==> config.mk <==
export PLATFORM = asap7
export DESIGN_NAME = instruction_fetch
export DESIGN_NICKNAME = d
export VERILOG_FILES = /design/src/rtl/instruction_fetch.sv
export SDC_FILE = /design/constraint.sdc
export NUM_CORES = 1
export LEC_CHECK = 0
export CAP_MARGIN = 20
export CORE_ASPECT_RATIO = 1.1
export CORE_UTILIZATION = 70
export CORNER = TC
export CTS_BUF_LIST = BUFx2_ASAP7_75t_R BUFx4_ASAP7_75t_R BUFx8_ASAP7_75t_R
export CTS_CLUSTER_SIZE = 10
export DETAILED_ROUTE_END_ITERATION = 7
export DONT_BUFFER_PORTS = 1
export PLACE_DENSITY = 0.89
export SLEW_MARGIN = 20
export SYNTH_ARGS = -nofsm -noshare
export SYNTH_HDL_FRONTEND = slang
export SYNTH_SLANG_ARGS = --single-unit
==> constraint.sdc <==
# times in ps, capacitances in fF
create_clock -name Clk -period 1309 [get_ports Clk]
set_input_delay 65.45 -clock Clk [delete_from_list [all_inputs] [get_ports Clk]]
set_output_delay 65.45 -clock Clk [all_outputs]
set_load 1 [all_outputs]
==> src/rtl/instruction_fetch.sv <==
// ---------------------------------------------------------------------------
// instruction_fetch
//
// Fetch stage that sits directly in front of instruction decode. It holds the
// program counter, fetches one word at a time from instruction memory over a
// req/ack handshake, and presents that word to decode over a valid/ready
// handshake. When decode consumes an instruction, the next PC is either the
// sequential address or a branch target built from decode's immediate. If
// memory does not answer within MAX_WAIT cycles, a sticky error flag is set.
//
// Parameters:
//   RESET_PC  PC loaded on reset (word aligned)
//   MAX_WAIT  cycles of unanswered request before Fetch_Err sets (1..255)
//
// Ports:
//   Clk           rising-edge clock
//   Rst_n         asynchronous active-low reset
//   Imem_Addr     byte address of the requested word (bits [1:0] always 0)
//   Imem_Req      fetch request to instruction memory
//   Imem_Ack      memory returns Imem_Data this cycle
//   Imem_Data     instruction word, valid while Imem_Ack=1
//   Dec_Ready     decode consumes Instr this cycle
//   Branch_Taken  next PC is the branch target (sampled only on a consume)
//   Branch_Immed  sign-extended word-offset immediate from decode
//   Instr         instruction presented to decode
//   Instr_Valid   Instr holds a valid instruction
//   PC            address of the instruction in Instr / being fetched
//   Fetch_Err     sticky memory-timeout flag
// ---------------------------------------------------------------------------
module instruction_fetch #(
  parameter logic [31:0] RESET_PC = 32'h0000_0000,
  parameter int unsigned MAX_WAIT = 15
) (
  input  logic        Clk,
  input  logic        Rst_n,
  output logic [31:0] Imem_Addr,
  output logic        Imem_Req,
  input  logic        Imem_Ack,
  input  logic [31:0] Imem_Data,
  input  logic        Dec_Ready,
  input  logic        Branch_Taken,
  input  logic [31:0] Branch_Immed,
  output logic [31:0] Instr,
  output logic        Instr_Valid,
  output logic [31:0] PC,
  output logic        Fetch_Err
);

  typedef enum logic [1:0] {
    IDLE  = 2'd0,
    FETCH = 2'd1,
    HOLD  = 2'd2
  } state_t;

  // The wait counter is 8 bits wide and saturates, so MAX_WAIT is compared
  // in the same width.
  localparam logic [7:0]  MAX_WAIT_C  = 8'(MAX_WAIT);
  localparam logic [31:0] RESET_PC_AL = {RESET_PC[31:2], 2'b00};

  state_t      state_q, state_d;
  logic [31:0] pc_q, pc_d;
  logic [31:0] instr_q, instr_d;
  logic        instr_valid_q, instr_valid_d;
  logic        fetch_err_q, fetch_err_d;
  logic [7:0]  wait_cnt_q, wait_cnt_d;

  logic [31:0] pc_plus4;
  logic [31:0] branch_off;
  logic [31:0] pc_next;

  // Next-PC datapath. The shift keeps 32 bits, so the top two immediate bits
  // fall off and the sum wraps modulo 2^32 like a plain two's complement add.
  always_comb begin
    pc_plus4   = pc_q + 32'd4;
    branch_off = Branch_Immed << 2;
    pc_next    = Branch_Taken ? (pc_plus4 + branch_off) : pc_plus4;
  end

  // Next-state and next-register logic for the whole stage. Inputs that do
  // not matter in the current state are simply never looked at there.
  always_comb begin
    state_d       = state_q;
    pc_d          = pc_q;
    instr_d       = instr_q;
    instr_valid_d = instr_valid_q;
    fetch_err_d   = fetch_err_q;
    wait_cnt_d    = wait_cnt_q;

    case (state_q)
      IDLE: begin
        state_d = FETCH;
      end

      FETCH: begin
        if (Imem_Ack) begin
          instr_d       = Imem_Data;
          instr_valid_d = 1'b1;
          wait_cnt_d    = 8'd0;
          state_d       = HOLD;
        end else begin
          // Count unanswered cycles; the request stays up regardless.
          wait_cnt_d = (wait_cnt_q == 8'hFF) ? 8'hFF : (wait_cnt_q + 8'd1);
          if (wait_cnt_d >= MAX_WAIT_C) begin
            fetch_err_d = 1'b1;
          end
        end
      end

      HOLD: begin
        if (Dec_Ready) begin
          instr_valid_d = 1'b0;
          pc_d          = {pc_next[31:2], 2'b00};
          state_d       = FETCH;
        end
      end

      default: begin
        state_d = IDLE;
      end
    endcase
  end

  // State register. Asynchronous reset aborts any fetch in flight, so an ack
  // that arrives while reset is asserted never reaches the datapath.
  always_ff @(posedge Clk or negedge Rst_n) begin
    if (!Rst_n) begin
      state_q       <= IDLE;
      pc_q          <= RESET_PC_AL;
      instr_q       <= 32'd0;
      instr_valid_q <= 1'b0;
      fetch_err_q   <= 1'b0;
      wait_cnt_q    <= 8'd0;
    end else begin
      state_q       <= state_d;
      pc_q          <= pc_d;
      instr_q       <= instr_d;
      instr_valid_q <= instr_valid_d;
      fetch_err_q   <= fetch_err_d;
      wait_cnt_q    <= wait_cnt_d;
    end
  end

  // The request is decoded from state only, so it has no path from inputs
  // and drops together with the state register on reset.
  assign Imem_Req    = (state_q == FETCH);
  assign Imem_Addr   = pc_q;
  assign PC          = pc_q;
  assign Instr       = instr_q;
  assign Instr_Valid = instr_valid_q;
  assign Fetch_Err   = fetch_err_q;

endmodule
### Word level (Yosys, flattened, before mapping)

Index checks and enable logic that the tools add are counted.

* flip-flop bits (word level): 74
* input port bits: 69
* output and inout port bits: 99
* word-level logic and storage cells: 32

* $add $sub $neg: 3
* $lt $le $gt $ge: 1
* eq/ne operators: 5
* mux-type cells: 9
* bitwise gates (word level): 1
* reduce and logical (&&, ||, !) cells: 7

Operators with widths (count)
* 32-bit by 3-bit adder with 32-bit output, second input constant: 1
* 32-bit adder: 1
* 32-bit two-way mux: 1
* 8-bit two-way mux: 2
* 8-bit by 1-bit adder with 8-bit output, second input constant: 1
* 8-bit == test, second input constant: 1
* 8-bit by 4-bit greater-or-equal comparator with 1-bit output, second input constant: 1
* 2-bit case mux with 3 select lines: 1
* 2-bit AND reduction: 3
* 3-bit AND reduction: 2
* 2-bit two-way mux: 2
* 2-bit by 1-bit == test with 1-bit output, second input constant: 1
* 2-bit == test, second input constant: 1
* 2-bit zero test: 1
* 1-bit two-way mux: 2
* 2-bit by 1-bit != test with 1-bit output, second input constant: 1
* 2-bit != test, second input constant: 1
* 1-bit case mux with 2 select lines: 1
* 2-bit nonzero test: 1
* 1-bit inverter: 1

### Depth between registers and ports, before layout

Gate-level depths: netlist of the first run.

* depth after elaboration: 4
* gate-level depth with buffers: 14
* depth with buffers taken out: 13

### Worst setup path after synthesis of the first run

No wires, ideal clock.

* path kind: reg2reg
* start point: reg pc_q[3], in the netlist Imem_Addr[3]
* end point: reg pc_q[20], in the netlist Imem_Addr[20]
* library setup time: 19.1 ps
* data arrival time: 493.3 ps
* required time: 1289.9 ps
* setup slack: 796.6 ps
* cell stages (with the launch flop): 14
* buffers on the path: 2
* period minus slack after synthesis: 512.4 ps
* path through: DFFASRHQNx1 -> OR5x1 -> BUFx4f -> BUFx4f -> OR3x1 -> AND2x2 -> MAJx2 -> OA21x2 -> OA31x2 -> AO21x1 -> AO32x1 -> XOR2x2 -> AND3x1 -> OA31x2

* cells in the longest elaborated chain, start to end: 3

RTL lines
* start: declaration: line 61 `logic [31:0] pc_q, pc_d;`
* start signal: assignment: line 135 `pc_q <= pc_d;`
* 32-bit by 3-bit adder with 32-bit output *: line 74 `pc_plus4 = pc_q + 32'd4;`
* 32-bit adder: line 76 `pc_next = Branch_Taken ? (pc_plus4 + branch_off) : pc_plus4;`
* 32-bit two-way mux *: line 76

Mark *: on every way between the ends. The rest lies on a longest branch, timed or not.
A chain may end at the register's enable or synchronous reset.

### Final worst setup path of the first run

* start point: reg pc_q[2], in the netlist Imem_Addr[2]
* end point: reg pc_q[30], in the netlist Imem_Addr[30]

Same word-level chain as after synthesis.

==> results.md, run 1 <==
* Place WS at 655.5 ps
* Arrival time at the worst endpoint at 731 ps
* Routed via count at 8,333
* DRT iter0 DRCs at 185
* Max Slew Vio Count at 0
* Clock Sinks at 74
* GR Overflow Total at 0
* TritonCTS clock tree: built
* Mapped Cells at 911
* Area delta synth->final at 1.960%
* Max Clock Skew at 4.916 ps
* Status: finished, final reports clean
* Crit path buf inv count at 0
* Deepest clock path buffer count at 2
* Top Ports at 168
* Reg-to-reg endpoint: Imem_Addr[30]
* Worst VDD drop at 0.001104 V
* Adder-cell share of the synthesized area at 2.349%
* Synth Cell Area at 112.4 sq um
* Dominant combinational cell family by area after synthesis: simple AND/OR/NAND/NOR gates
* CTS Hold Buffers Added at 2
* Routed Antenna Nets at 0
* Residual DRC count at 0
* Post-Route Utilization at 73.41%
* Hold path depth at 2
* Nets at 991
* Setup TNS at 0 ps
* Total track usage at 12.70%
* Synthesized area per cell at 0.1233 sq um
* Most frequent cells in the layout: 103 x INVx1, 80 x AO21x1, 74 x DFFASRHQNx1, 74 x TIEHIx1, 68 x AND2x2
* Number of setup violations in the final report at 0
* Fillers at 853
* Yosys reg bits at 74
* Simple-Gate Fraction of Synth Area at 26.37%
* Layout cell share with drive strength beyond 1 at 31.68%
* Max_cap viols at 0
* R2R cell count at 11
* Postcts setup bufs at 0
* Clock Latency Late Sink at 68 ps
* Slew headroom at 23.90%
* Beginning of the worst register-to-register path: Imem_Addr[2]
* Largest net degree at the start of global routing at 75
* Fraction of registers with async set/reset at 100.0%
* Critical Path RT at 1373 ps
* Initial Utilization at 72.00%
* Tmin final at 667.5 ps
* Core area at 156.1 sq um
* Final period util at 51.00%
* Yosys warnings at 1
* CP Class: reg2reg
* Worst-path clk slew at 30 ps
* Hold Path Sink: wait_cnt_q[3]
* Compound-gate portion of the synthesized area at 25.09%
* Root Driver: BUFx4
* Final worst slack at 641.5 ps
* Placed Instance Area at 111.6 sq um
* FMAX at 1.498 GHz
* Crit path depth at 11
* DR vias/cell at 8.162
* Leakage at 77.00 nW
* Post-DP HPWL at 1672 um
* First-pass DRT Iterations at 4
* WL final at 2252 um
* CP Cell Sequence: OR5x1, OR3x2, OR4x1, XNOR2x2, XNOR2x1, AND4x2, NOR2x1, AO32x1, AO21x1, OR4x1, OA211x2
* Placer Congestion at 0.5794
* CTS buffer count at 9
* Htree depth at 3
* Final Hold Vio Count at 0
* Type of the worst min-delay path: in2reg
* Hold_sp: Imem_Ack
* Final Cell Area at 114.6 sq um
* Unrepaired setup endpoints after global routing: false
* Die W at 14.08 um
* Xor and xnor area share after synthesis at 10.90%
* # rows at 48
* Min Hold Slack at 2.758 ps
* # port buffers at 0
* Slew @ Worst Pin at 243.5 ps
* Register area share after synthesis at 24.96%
* Crit-path max FO at 24
* Worst path slowest cell: OR5x1
* Most common cell after layout, fill and taps aside: INVx1
* Ant. Diodes at 0
* R2R Setup Slk at 641 ps
* Crit end category: flip-flop
* Global-route wire length before repair at 3559 um
* Post-synth top flop: DFFASRHQNx1
* PD cells at 4754 nW/um^2
* Post-synthesis cell type count at 53
* Most used cell along the critical path: OR4x1
* CP top delay family: simple AND/OR/NAND/NOR gates
* Vias in the first global route at 7,505
* DR WL/cell at 2.206 um
* Slowest Stage Delay on Critical Path at 136 ps
* Setup crit start kind: flip-flop
* Die area at 215.3 sq um
* Die height at 15.29 um
## final cells by class
type | count | area, sq um | share of cell area [%]
timing repair buffer | 6 | 0.5540 | 0.4836
clock inverter | 7 | 1.618 | 1.413
multi-input combinational | 648 | 72.71 | 63.46
tap | 96 | 2.799 | 2.443
sequential | 74 | 28.05 | 24.48
inverter | 103 | 4.505 | 3.932
clock buffer | 9 | 0.9185 | 0.8017
tie | 78 | 3.412 | 2.978
## per-stage QoR
stage          std cells  power, mW
2_1_floorplan        987     0.4880
3_3_place_gp        1000     0.4913
3_5_place_dp        1000     0.4952
4_1_cts             1018     0.5438
5_1_grt             1021     0.5655
6_report            1021     0.5447
## how the worst max path moves through the flow
stage                    endpoint          from  slack (ps)
finish              Imem_Addr[30]  Imem_Addr[2]         641
global route        Imem_Addr[29]  Imem_Addr[2]         620
CTS                 Imem_Addr[30]  Imem_Addr[2]         650
detailed placement  Imem_Addr[30]  Imem_Addr[2]         656
global placement    Imem_Addr[30]  Imem_Addr[2]         658
floorplan           Imem_Addr[20]  Imem_Addr[3]         797
## per-layer routing
| metal | GRT usage [%] | routed length [um] | up-vias |
|---|---|---|---|
| M1 | - | - | 3050 |
| M2 | 27.23 | 726 | 4531 |
| M3 | 26.75 | 1148 | 601 |
| M4 | 3.538 | 260 | 151 |
| M5 | 4.393 | 116 | 0 |
| M6 | 0 | 0 | 0 |
| M7 | 0 | 0 | - |
## where the power goes
| group | total [mW] | leakage (nW) | internal, mW | switching (mW) |
|---|---|---|---|---|
| registers | 0.140 | 13.0 | 0.106 | 0.0334 |
| logic | 0.358 | 61.9 | 0.176 | 0.183 |
| clock network | 0.0468 | 2.13 | 0.0165 | 0.0303 |
## cell families after synthesis
| kind of cell | count (synthesis) |
|---|---|
| XOR/XNOR | 76 |
| adder cells (fa/ha/maj) | 19 |
| buffers and inverters | 187 |
| flip-flops | 74 |
| AND/OR/NAND/NOR | 311 |
| AO/OA/AOI/OAI | 242 |
| other | 2 |
## Yosys cell counts, types with 6 or more instances
cell,instances,area [sq um]
OA22x2,9,1.312
AND2x2,68,5.949
OR4x1,27,2.756
AOI22x1,8,1.166
AOI21x1,25,2.916
AO221x1,6,0.8748
OAI21x1,20,2.333
AND3x1,33,2.887
XOR2x2,8,1.283
OA21x2,34,3.470
NOR3x1,7,1.123
AO21x1,80,6.998
OR2x2,25,2.187
OR3x1,38,3.324
AND4x1,13,1.327
NAND2x1,50,4.374
AOI211x1,10,1.750
BUFx6f,7,1.021
DFFASRHQNx1,74,28.05
AO32x1,8,0.9331
INVx1,103,4.505
NAND3x1,6,0.9623
OA211x2,20,2.333
XNOR2x2,64,10.26
BUFx2,67,4.884
NOR2x1,20,1.750
MAJx2,17,2.231
OA31x2,6,1.312
## flip-flops by register name, summed over array words and instances (netlist names)
signal / cells
Fetch_Err: 1
wait_cnt_q: 8
Imem_Addr: 30
Instr: 32
Instr_Valid: 1
state_q: 2
No activity file was read; power rests on OpenSTA's default activity.
==> run 2, diff against run 1 <==
CORE_UTILIZATION = 59   (was 70)
PLACE_DENSITY = 0.8   (was 0.89)
clock period = 570 ps   (was 1309 ps; I/O delays follow)
==> run 2 against run 1 <==
Final cell count grew 11%. Routed wire length grew 9.7%. Final area grew 6.9%. Combinational power grew to 2.5 times the previous value. Count of clock-buffer cells in the layout is the same. Clock power grew 130%. Critical path type unchanged. Critical endpoint is now Imem_Addr[29]. Largest cell class unchanged. Largest power group unchanged.
==> results.md, run 2 (synthesis gave the netlist of run 1 again) <==
* Status: finished, final reports clean
* Pwr Total at 1.307 mW
* TritonCTS clock tree: built
* Slowest Stage Delay on Critical Path at 73 ps
* Placer Congestion at 0.5773
* Worst path slowest cell: DFFASRHQNx1
* Setup crit start kind: flip-flop
* Max Slew Vio Count at 0
* WL final at 2471 um
* Final period util at 95.68%
* Core area at 187.8 sq um
* Htree depth at 3
* Area delta synth->final at 8.966%
* Gate power share at 69.6%
* Die height at 16.47 um
* Routed via count at 8,633
* Number of setup violations in the final report at 0
* Vias in the first global route at 7,968
* Routed Antenna Nets at 0
* CTS buffer count at 9
* FMAX at 1.834 GHz
* Die area at 249.7 sq um
* Worst-path clk slew at 31 ps
* Nets at 1,095
* Clock Sinks at 74
* Deepest clock path buffer count at 2
* DR WL/cell at 2.177 um
* Initial Utilization at 59.84%
* Fillers at 1,066
* Max FFs per register at 32
* Max_cap viols at 0
* CP Class: reg2reg
* Setup TNS at 0 ps
* Total track usage at 11.98%
* Crit-path max FO at 19
* CP Cell Sequence: OR5x1, BUFx3, NOR3x2, AO21x1, AO21x1, AND4x1, AND3x1, AOI221x1, OA21x2, OAI21x1, OR5x1, AND4x1
* Final Hold Vio Count at 0
* Global-route wire length before repair at 3844 um
* Arrival time at the worst endpoint at 595 ps
* Worst VDD drop at 0.002379 V
* DRT iter0 DRCs at 294
* Part of the power in registers at 22.1%
* Min Hold Slack at 5.781 ps
* Max Clock Skew at 4.461 ps
* Clock Latency Late Sink at 67 ps
* Largest net degree at the start of global routing at 75
* First-pass DRT Iterations at 4
* Unrepaired setup endpoints after global routing: false
* Layout cell share with drive strength beyond 1 at 38.58%
* Multi-input gate area at 72.71 sq um
* # rows at 53
* P_sw at 0.5831 mW
* Post-Route Utilization at 65.21%
* Ant. Diodes at 0
* Pint at 0.7237 mW
* Tmin final at 545.4 ps
* Root Driver: BUFx4
* Slew @ Worst Pin at 237.7 ps
* Fraction of power consumed by the clock network at 8.2%
* Sw Share at 44.62%
* Post-DP HPWL at 1757 um
* Critical Path RT at 620 ps
* DR vias/cell at 7.606
* Most frequent cells in the layout: 103 x INVx1, 84 x BUFx2, 80 x AO21x1
* Die W at 15.16 um
* # port buffers at 0
* GR Overflow Total at 0
* Residual DRC count at 0
* Type of the worst min-delay path: in2reg
* Leakage at 87.00 nW
* Most common cell after layout, fill and taps aside: INVx1
* FF+latch area at 28.05 sq um
* Top Ports at 168
* PD cells at 10,670 nW/um^2
* Crit end category: flip-flop
* Slew headroom at 25.73%
## run 2: cell types whose count changed in the layout (fill, tap and decap cells not counted)
cell / delta
INVx5: -1
INVx6: +1
BUFx2: +80
CKINVDCx8: -1
BUFx3: +23
CKINVDCx5p33: -2
BUFx8: +1
CKINVDCx6p67: +1
INVx3: +1
INVx4: +1
## run 2: critical path, delay by kind of cell, from the launching register on
kind                   cells  cell delay (ps)
buffers and inverters      1               42
flip-flops                 1               73
AND/OR/NAND/NOR            6              223
AO/OA/AOI/OAI              5              177
## run 2: power groups by stage
stage / sequential [mW] / clock, mW / combinational, mW
4_1_cts: 0.289 / 0.108 / 0.906
5_1_grt: 0.293 / 0.114 / 0.949
3_5_place_dp: 0.294 / 0 / 0.878
2_1_floorplan: 0.292 / 0 / 0.829
3_3_place_gp: 0.292 / 0 / 0.872
6_report: 0.289 / 0.107 / 0.910
## run 2: final cells by class
cell class,instances,share of cell area [%]
Multi-Input combinational cell,648,59.38
Sequential cell,74,22.91
Timing Repair Buffer,110,7.002
Inverter,103,3.679
Tie cell,78,2.786
Tap cell,106,2.524
Clock inverter,7,0.9645
Clock buffer,9,0.7502
## run 2: repair_timing
action                                 in CTS  in global routing
hold buffers                               85                  1
endpoints found under the hold margin     133                  4
setup buffers                               0                  0
## run 2: final timing paths
path                             startpoint             to  slack, ps  cells past startpoint
max                            Imem_Addr[6]  Imem_Addr[29]         25                     12
min                        Branch_Immed[15]  Imem_Addr[17]          6                      3
max reg2reg                    Imem_Addr[6]  Imem_Addr[29]         25                     12
min reg2reg                       Fetch_Err      Fetch_Err         57                      1
max in group asynchronous             Rst_n  Imem_Addr[23]        503                      4
min in group asynchronous             Rst_n  wait_cnt_q[5]         16                      4
## run 2: routing by layer
layer,wire length [um],GRT usage (%)
M2,857,25.33
M3,1252,25.93
M4,249,3.262
M5,112,3.675
M6,0,0
M7,0,0
## run 2: through the flow
stage,cells,setup slack [ps],area [sq um]
after global routing,1135,11.78,122.4
after floorplan,987,57.56,115.7
after detailed placement,1033,35.66,113.9
after global placement,1033,39.52,113.9
final,1135,24.65,122.4
after CTS,1134,32.79,122.4
